File: config.mk
export PLATFORM = asap7
export DESIGN_NAME = riscv_load_align
export DESIGN_NICKNAME = d
export VERILOG_FILES = /design/src/rtl/riscv_load_align.sv
export SDC_FILE = /design/constraint.sdc
export NUM_CORES = 1
export LEC_CHECK = 0
export BUFFER_PORTS_ARGS = -buffer_cell BUFx2_ASAP7_75t_R
export CAP_MARGIN = 20
export CORE_UTILIZATION = 45
export CORNER = BC
export DETAILED_ROUTE_END_ITERATION = 16
export GPL_TIMING_DRIVEN = 0
export PLACE_DENSITY_LB_ADDON = 0.1
export SETUP_SLACK_MARGIN = 20.0
export SYNTH_ARGS = -nofsm -noshare
export SYNTH_HDL_FRONTEND = slang
export SYNTH_SLANG_ARGS = --single-unit
File: constraint.sdc
# times in ps, capacitances in fF
create_clock -name clk_i -period 450 [get_ports clk_i]
set_input_delay 67.5 -clock clk_i [delete_from_list [all_inputs] [get_ports clk_i]]
set_output_delay 67.5 -clock clk_i [all_outputs]
set_load 0.5 [all_outputs]
File: src/rtl/riscv_load_align.sv
// Load alignment unit: issues word reads (one, or two for a boundary-crossing access),
// then extracts and sign/zero-extends the addressed byte, halfword or word.
module riscv_load_align #(
  parameter int unsigned WORD_LENGTH = 32
) (
  input  logic                   clk_i,
  input  logic                   rst_i,
  input  logic                   ld_valid_i,
  output logic                   ld_ready_o,
  input  logic [WORD_LENGTH-1:0] ld_addr_i,
  input  logic [1:0]             ld_mask_sel_i,
  input  logic                   ld_unsigned_i,
  output logic                   mem_req_o,
  output logic [WORD_LENGTH-1:0] mem_addr_o,
  input  logic                   mem_gnt_i,
  input  logic                   mem_rvalid_i,
  input  logic [WORD_LENGTH-1:0] mem_rdata_i,
  output logic                   res_valid_o,
  input  logic                   res_ready_i,
  output logic [WORD_LENGTH-1:0] res_data_o,
  output logic                   busy_o
);

  localparam logic [1:0] MaskB = 2'b00;
  localparam logic [1:0] MaskH = 2'b01;
  localparam logic [1:0] MaskX = 2'b10;

  typedef enum logic [2:0] {
    StIdle,
    StReq0,
    StWait0,
    StReq1,
    StWait1,
    StDone
  } state_e;

  state_e                 state_q;
  logic [1:0]             off_q;
  logic [1:0]             sel_q;
  logic                   uns_q;
  logic                   split_q;
  logic [WORD_LENGTH-1:0] lo_q;

  logic                   ld_ready_q;
  logic                   mem_req_q;
  logic [WORD_LENGTH-1:0] mem_addr_q;
  logic                   res_valid_q;
  logic [WORD_LENGTH-1:0] res_data_q;
  logic                   busy_q;

  logic                   split_d;
  logic [WORD_LENGTH-1:0] lo_sel;
  logic [23:0]            hi_sel;
  logic [WORD_LENGTH-1:0] raw;
  logic [WORD_LENGTH-1:0] result_d;

  always_comb begin
    split_d = ((ld_mask_sel_i == MaskH) && (ld_addr_i[1:0] == 2'd3)) ||
              ((ld_mask_sel_i == MaskX) && (ld_addr_i[1:0] != 2'd0));
  end

  // Only the low three bytes of the upper word can ever reach the result.
  always_comb begin
    lo_sel = mem_rdata_i;
    hi_sel = '0;
    if (state_q == StWait1) begin
      lo_sel = lo_q;
      hi_sel = mem_rdata_i[23:0];
    end
    raw = WORD_LENGTH'({hi_sel, lo_sel} >> {off_q, 3'b000});
  end

  always_comb begin
    result_d = '0;
    unique case (sel_q)
      MaskB:   result_d = uns_q ? {24'd0, raw[7:0]} : {{24{raw[7]}}, raw[7:0]};
      MaskH:   result_d = uns_q ? {16'd0, raw[15:0]} : {{16{raw[15]}}, raw[15:0]};
      MaskX:   result_d = raw;
      default: result_d = '0;
    endcase
  end

  always_ff @(posedge clk_i or posedge rst_i) begin
    if (rst_i) begin
      state_q     <= StIdle;
      off_q       <= '0;
      sel_q       <= '0;
      uns_q       <= 1'b0;
      split_q     <= 1'b0;
      lo_q        <= '0;
      ld_ready_q  <= 1'b1;
      mem_req_q   <= 1'b0;
      mem_addr_q  <= '0;
      res_valid_q <= 1'b0;
      res_data_q  <= '0;
      busy_q      <= 1'b0;
    end else begin
      unique case (state_q)
        StIdle: begin
          if (ld_valid_i) begin
            off_q      <= ld_addr_i[1:0];
            sel_q      <= ld_mask_sel_i;
            uns_q      <= ld_unsigned_i;
            split_q    <= split_d;
            ld_ready_q <= 1'b0;
            mem_req_q  <= 1'b1;
            mem_addr_q <= {ld_addr_i[WORD_LENGTH-1:2], 2'b00};
            busy_q     <= 1'b1;
            state_q    <= StReq0;
          end
        end
        StReq0: begin
          if (mem_gnt_i) begin
            mem_req_q <= 1'b0;
            state_q   <= StWait0;
          end
        end
        StWait0: begin
          if (mem_rvalid_i) begin
            lo_q <= mem_rdata_i;
            if (split_q) begin
              mem_req_q  <= 1'b1;
              // Wraps from the top word to address 0.
              mem_addr_q <= mem_addr_q + WORD_LENGTH'(4);
              state_q    <= StReq1;
            end else begin
              res_valid_q <= 1'b1;
              res_data_q  <= result_d;
              state_q     <= StDone;
            end
          end
        end
        StReq1: begin
          if (mem_gnt_i) begin
            mem_req_q <= 1'b0;
            state_q   <= StWait1;
          end
        end
        StWait1: begin
          if (mem_rvalid_i) begin
            res_valid_q <= 1'b1;
            res_data_q  <= result_d;
            state_q     <= StDone;
          end
        end
        StDone: begin
          if (res_ready_i) begin
            res_valid_q <= 1'b0;
            ld_ready_q  <= 1'b1;
            busy_q      <= 1'b0;
            state_q     <= StIdle;
          end
        end
        default: begin
          state_q    <= StIdle;
          ld_ready_q <= 1'b1;
          mem_req_q  <= 1'b0;
          busy_q     <= 1'b0;
        end
      endcase
    end
  end

  assign ld_ready_o  = ld_ready_q;
  assign mem_req_o   = mem_req_q;
  assign mem_addr_o  = mem_addr_q;
  assign res_valid_o = res_valid_q;
  assign res_data_o  = res_data_q;
  assign busy_o      = busy_q;

endmodule

==> impl_metrics.csv, run 1 <==
group,metric,value,unit
sta,setup_violations,0,
setup_path,slowest_delay,58,ps
sta,tns,0,ps
setup_path,endpoint_kind,"flip-flop",
cts,root_buffer,"BUFx4",
die,ios,141,
power_and_ir_drop,power.density,19200,mW/mm^2
final_layout,final_common_cell,"BUFx2",
min_path,holdPathEnd,"mem_addr_o[13]$_DFFE_PP0P_",
final_layout,nNetsFinal,1173,
placement,port_buffers,138,
routing,vias_per_cell,7.39,
routing,drtPass1Iterations,6,
routing,wl,2800,um
routing,drc,0,
routing,drt_iter0_drc,223,
cts,cts.path.max_buffers,2,
setup_path,worstReg2RegEnd,"res_data_o[14]$_DFFE_PP0P_",
sta,period_needed,268,ps
final_layout,syn_to_final_growth,19.0,%
placement,gp_congestion,0.600,
die,coreArea,239,um^2
yosys,yosysSeqAreaShare,37.3,%
setup_path,cpLargestDelayFamily,"buffers and inverters",
grt,grt_pass1_wl,4300,um
setup_path,reg2regPathDepth,8,
grt,grt_max_degree,58,
die,start_util,45.6,%
setup_path,cp_slowest_cell,"DFFASRHQNx1",
run_status,outcome,"completed",
setup_path,r2r-start,"state_q[0]$_DFFE_PP0P_",
sta,clock_skew,5.41,ps
cts,cts.reportedPaths.clkPinSlew,28,ps
min_path,hold_start,"ld_addr_i[13]",
cts,cts_tree,"done",
routing,wl_m3,1240,um
yosys,netlist-cell-type-count,38,
yosys,synth_seq_cells,107,
die,fp-row-count,57,
grt,grt_use_total,11.1,%
sta,slew_viol_final,0,
routing,wl_m4,310,um
grt,overflow,0,
cts,cts_sinks,107,
cts,numCtsBuffers,9,
power_and_ir_drop,leakage,63.2,nW
die,dieWidth,17.5,um
setup_path,required,488,ps
sta,whs,26.4,ps
setup_path,crit_buf_inv,3,
routing,ant_nets,0,
final_layout,fill_cells,1432,
min_path,hold_path_depth,3,
sta,period_share,59.5,%
die,die-area,308,um^2
placement,dp_hpwl,2220,um
yosys,postSynth.asyncResetShare,100,%
job,maxCapViolCount,0,
final_layout,layout-drive-gt1-share,32.5,%
setup_path,arrival,306,ps
sta,max_freq,3730,MHz
setup_path,cp_max_fo,10,
routing,m2_length,1160,um
routing,dr_total_vias,9012,
routing,wl_per_cell,2.30,um
cts,htreeDepth,3,
setup_path,critPathKind,"flip-flop to flip-flop",
yosys,syn_avg_cell_area,0.129,um^2
die,die_h,17.5,um
cts,clk_latency,54,ps
setup_path,path_cells,"INVx2 > OR3x1 > BUFx2 > AO21x1 > NAND2x1 > AOI21x1 > BUFx3 > AOI22x1",
cts,cts_resized,0,
yosys,syn-cell-area,109,um^2
sta,worstMarginPinSlew,144,ps
setup_path,r2r_slack,182,ps
yosys,yosysWarnings,1,
sta,rsz0062_at_grt,"no",
final_layout,final_cell_mix,"202 x BUFx2, 108 x INVx1, 107 x DFFASRHQNx1, 107 x TIEHIx1, 94 x AO21x1",
cts,cts_hold_buf,0,
setup_path,start_kind,"flip-flop",
min_path,hold_class,"primary input to flip-flop",
yosys,synth_ff_type,"DFFASRHQNx1",
grt,grt_pass1_vias,7966,
final_layout,n_antenna_cell,0,
power_and_ir_drop,vdd_drop_max,5.45,mV
sta,slew_headroom,55.1,%
cts,cts_setup_buffers,0,
sta,hold_viol,0,
yosys,syn_inst,843,
-- synth_stat cells, drive strengths merged, types with 2 or more instances --
cell       count  area share, %
AND2          33            2.7
AND3          21            1.7
AND4          18            1.7
AO21          95            7.7
AO22          19            2.3
AO221         14            1.9
AO31           3           0.64
AO32          26            2.8
AOI21         22            2.4
AOI211        15            2.4
AOI22         21            2.8
AOI221         7            1.3
BUF           68            4.7
DFFASRHQN    107             37
INV          110            4.4
NAND2         72            5.8
NOR2          28            2.3
OA21          53            5.0
OA211         17            1.8
OA31           2           0.40
OAI21         13            1.4
OR2           20            1.6
OR3           42            3.4
OR4            8           0.76
OR5            4           0.44
-- power by group --
group	internal, W	switching [W]
combinational	0.000711	0.000766
clock	0.0000967	0.000132
sequential	0.000624	0.000152
-- worst register-to-register path, stage by stage (launching register included) --
cell	delay [ps]
DFFASRHQNx1	58
INVx2	17
OR3x1	31
BUFx2	26
AO21x1	20
NAND2x1	16
AOI21x1	33
BUFx3	35
AOI22x1	16
-- flip-flops by register name, indices dropped and copies added (netlist names) --
signal / cells
busy_o: 1
ld_ready_o: 1
lo_q: 32
mem_addr_o: 30
mem_req_o: 1
off_q: 2
res_data_o: 32
res_valid_o: 1
sel_q: 2
split_q: 1
state_q: 3
uns_q: 1
-- final cells by class --
class                   count  area (um^2)  share of cell area (%)
clock inverters             4        0.656                   0.507
well taps                 114         3.32                    2.57
tie cells                 109         4.77                    3.68
flip-flops and latches    107         40.6                    31.3
inverters                 110         4.86                    3.75
multi-input cells         556         58.2                    45.0
clock buffers              12         1.56                    1.21
plain buffers              68         5.13                    3.97
repair buffers            139         10.4                    8.02
-- through the flow --
step                utilization (%)  power [W]  area [um^2]  worst slack (ps)  cells
CTS                            54.3    0.00249          129               184   1219
global route                   54.3    0.00258          129               173   1219
global placement               53.2    0.00226          127              5.79   1202
detailed placement             53.3    0.00226          127               190   1203
finish                         54.3    0.00248          129               182   1219
floorplan                         -    0.00195          113               103    950
-- metal layers --
metal / global-route usage [%] / share of wire (%)
M5: 2.87 / 3.5
M2: 29.5 / 41
M7: 0 / 0
M4: 2.85 / 11
M3: 19.5 / 44
M6: 0 / 0
-- cell families (layout without fill, tap and decap cells) --
| logic type | count (synthesis) | in the layout | share of synthesized area [%] |
|---|---|---|---|
| other | 2 | 109 | 0.0804 |
| xor gates and xnor gates | 1 | 1 | 0.147 |
| and+or+nand+nor | 246 | 246 | 20.3 |
| DFF | 107 | 107 | 37.3 |
| AOI/OAI and AO/OA | 309 | 309 | 33.0 |
| buffers and inverters | 178 | 333 | 9.15 |
-- how the worst max path moves through the flow --
stage,from,end,slack [ps],depth (start not counted)
floorplan,rst_i,ld_ready_o$_DFFE_PP1P_,103,1
global placement,rst_i,ld_ready_o$_DFFE_PP1P_,6,2
detailed placement,state_q[0]$_DFFE_PP0P_,res_data_o[14]$_DFFE_PP0P_,190,8
CTS,state_q[0]$_DFFE_PP0P_,res_data_o[14]$_DFFE_PP0P_,184,8
global route,state_q[0]$_DFFE_PP0P_,res_data_o[12]$_DFFE_PP0P_,173,8
finish,state_q[0]$_DFFE_PP0P_,res_data_o[14]$_DFFE_PP0P_,182,8
Note: power is estimated with default switching activity, not from simulation.
==> run 2, diff against run 1 <==
clock period = 210 ps   (was 450 ps; I/O delays follow)
==> run 2 against run 1 <==
  * The run now ends with setup timing unresolved
  * Combinational power increased to 2.7 times the previous value
  * Largest power group unchanged
  * Global-route usage grew 0.75 points
  * Non-clock buffer count increased by 122
  * Routed wire length grew 6.7%
  * Die area unchanged
  * Maximum frequency rose by 11%
  * Sequential power rose by 120%
==> impl_metrics.csv, run 2 (synthesis gave the netlist of run 1 again) <==
group,metric,value,unit
setup_path,r2r-start,"mem_addr_o[5]$_DFFE_PP0P_",
final_layout,syn_to_final_growth,37.3,%
final_layout,nNetsFinal,1295,
cts,htreeDepth,3,
cts,root_buffer,"BUFx4",
min_path,hold_class,"primary input to flip-flop",
cts,cts.reportedPaths.clkPinSlew,27,ps
sta,period_share,115,%
setup_path,start_kind,"flip-flop",
setup_path,reg2regPathDepth,7,
min_path,hold_path_depth,3,
placement,dp_hpwl,2220,um
die,dieWidth,17.5,um
grt,grt_pass1_wl,4580,um
final_layout,final-seq-area,40.6,um^2
sta,max_freq,4150,MHz
cts,cts_tree,"done",
sta,period_needed,241,ps
cts,cts.path.max_buffers,2,
placement,gp_congestion,0.604,
die,die_h,17.5,um
sta,rsz0062_at_grt,"yes",
final_layout,fill_cells,1343,
final_layout,final_common_cell,"BUFx2",
routing,drt_iter0_drc,230,
routing,wl,2990,um
die,fp-row-count,57,
grt,grt_pass1_vias,8622,
sta,fin_ws,-31.1,ps
routing,ant_nets,0,
placement,placed_area,130,um^2
die,coreArea,239,um^2
grt,grt_max_degree,57,
grt,top_usage_layer,"M2",
final_layout,final_cell_mix,"204 x BUFx2, 107 x DFFASRHQNx1, 107 x TIEHIx1, 106 x INVx1, 83 x AO21x1",
run_status,outcome,"finished with violations",
routing,dr_total_vias,9693,
die,ios,141,
die,die-area,308,um^2
sta,worstMarginPinSlew,153,ps
sta,hold_viol,0,
setup_path,critPathKind,"flip-flop to flip-flop",
setup_path,arrival,279,ps
setup_path,worstReg2RegEnd,"mem_addr_o[26]$_DFFE_PP0P_",
routing,wl_per_cell,2.23,um
routing,drtPass1Iterations,4,
setup_path,r2r_slack,-31,ps
sta,slew_viol_final,0,
grt,grt_use_total,11.8,%
setup_path,required,248,ps
setup_path,crit_top_cell,"OR4x1",
setup_path,cp_slowest_cell,"DFFASRHQNx1",
cts,clk_latency,53,ps
sta,tns,-799,ps
die,start_util,45.6,%
power_and_ir_drop,vdd_drop_max,11.5,mV
grt,use_m2,30.4,%
final_layout,fin_cells,1340,
grt,grt_util_m3,22.0,%
min_path,hold_start,"ld_addr_i[21]",
final_layout,design_area,149,um^2
final_layout,postLayoutCoreUtil,62.6,%
setup_path,endpoint_kind,"flip-flop",
cts,numCtsBuffers,9,
min_path,holdPathEnd,"mem_addr_o[21]$_DFFE_PP0P_",
sta,slew_headroom,52.1,%
final_layout,layout-drive-gt1-share,43.8,%
power_and_ir_drop,power.density,40600,mW/mm^2
sta,setup_violations,66,
placement,dp_cells,1203,
grt,grt.m4_usage,2.59,%
routing,vias_per_cell,7.23,
setup_path,path_cells,"OR5x2 > OR4x1 > BUFx6f > OR4x1 > NOR2x1 > AO32x1 > AO21x2",
sta,clock_skew,6.12,ps
setup_path,cp_max_fo,5,
sta,whs,1.59,ps
job,maxCapViolCount,0,
placement,port_buffers,138,
final_layout,n_antenna_cell,0,
cts,cts_sinks,107,
grt,overflow,0,
final_layout,multi_input_area,61.6,um^2
run_status,violations,"setup timing",
routing,drc,0,
setup_path,slowest_delay,53,ps
power_and_ir_drop,leakage,90.9,nW
## run 2: worst max-delay path by stage
stage                                         start                    endpoint  slack [ps]  cells past startpoint
after floorplan           mem_addr_o[2]$_DFFE_PP0P_  mem_addr_o[26]$_DFFE_PP0P_         -24                      7
after global placement    mem_addr_o[2]$_DFFE_PP0P_  mem_addr_o[26]$_DFFE_PP0P_         -40                      7
after detailed placement     state_q[0]$_DFFE_PP0P_  res_data_o[13]$_DFFE_PP0P_         -40                      8
after CTS                 mem_addr_o[5]$_DFFE_PP0P_  mem_addr_o[26]$_DFFE_PP0P_         -26                      7
after global routing      mem_addr_o[5]$_DFFE_PP0P_  mem_addr_o[26]$_DFFE_PP0P_         -33                      7
final                     mem_addr_o[5]$_DFFE_PP0P_  mem_addr_o[26]$_DFFE_PP0P_         -31                      7
## run 2: layout make-up
cell class | count | share of cell area [%]
multi-input cells | 556 | 41.3
flip-flops and latches | 107 | 27.2
repair buffers | 261 | 15.5
plain buffers | 68 | 6.17
inverters | 110 | 3.28
tie cells | 109 | 3.19
well taps | 114 | 2.23
clock buffers | 12 | 1.04
clock inverters | 3 | 0.156
## run 2: report_power, final
part	leakage [nW]	internal (W)	switching [W]	total, W
Sequential	12.8	0.00134	0.000335	0.00167
Combinational	76.7	0.00209	0.00184	0.00393
Clock	1.46	0.000197	0.000261	0.000458
## run 2: critical path, delay by kind of cell, from the launching register on
kind	cells	cell delay, ps
buffers and inverters	1	18
flip-flops	1	53
AND/OR/NAND/NOR	4	119
AO/OA/AOI/OAI	2	34
## run 2: metrics by stage
stage / power, W / worst slack, ps
6_report: 0.00606 / -31.1
5_1_grt: 0.00627 / -33.3
4_1_cts: 0.00596 / -26.1
3_5_place_dp: 0.00500 / -40.0
3_3_place_gp: 0.00498 / -40.2
2_1_floorplan: 0.00433 / -23.8
## run 2: timing repair
action	CTS	global route
cloned	10	1
setup endpoints to repair	102	101
resized for setup	124	13
hold buffers	39	2
endpoints found under the hold margin	39	2
setup buffers	58	12
pin swaps	63	31
## run 2: layer usage
layer	wire, um	vias to the layer above
M7	0	-
M6	0	0
M5	95	0
M4	338	97
M3	1370	691
M2	1190	5296
M1	-	3609
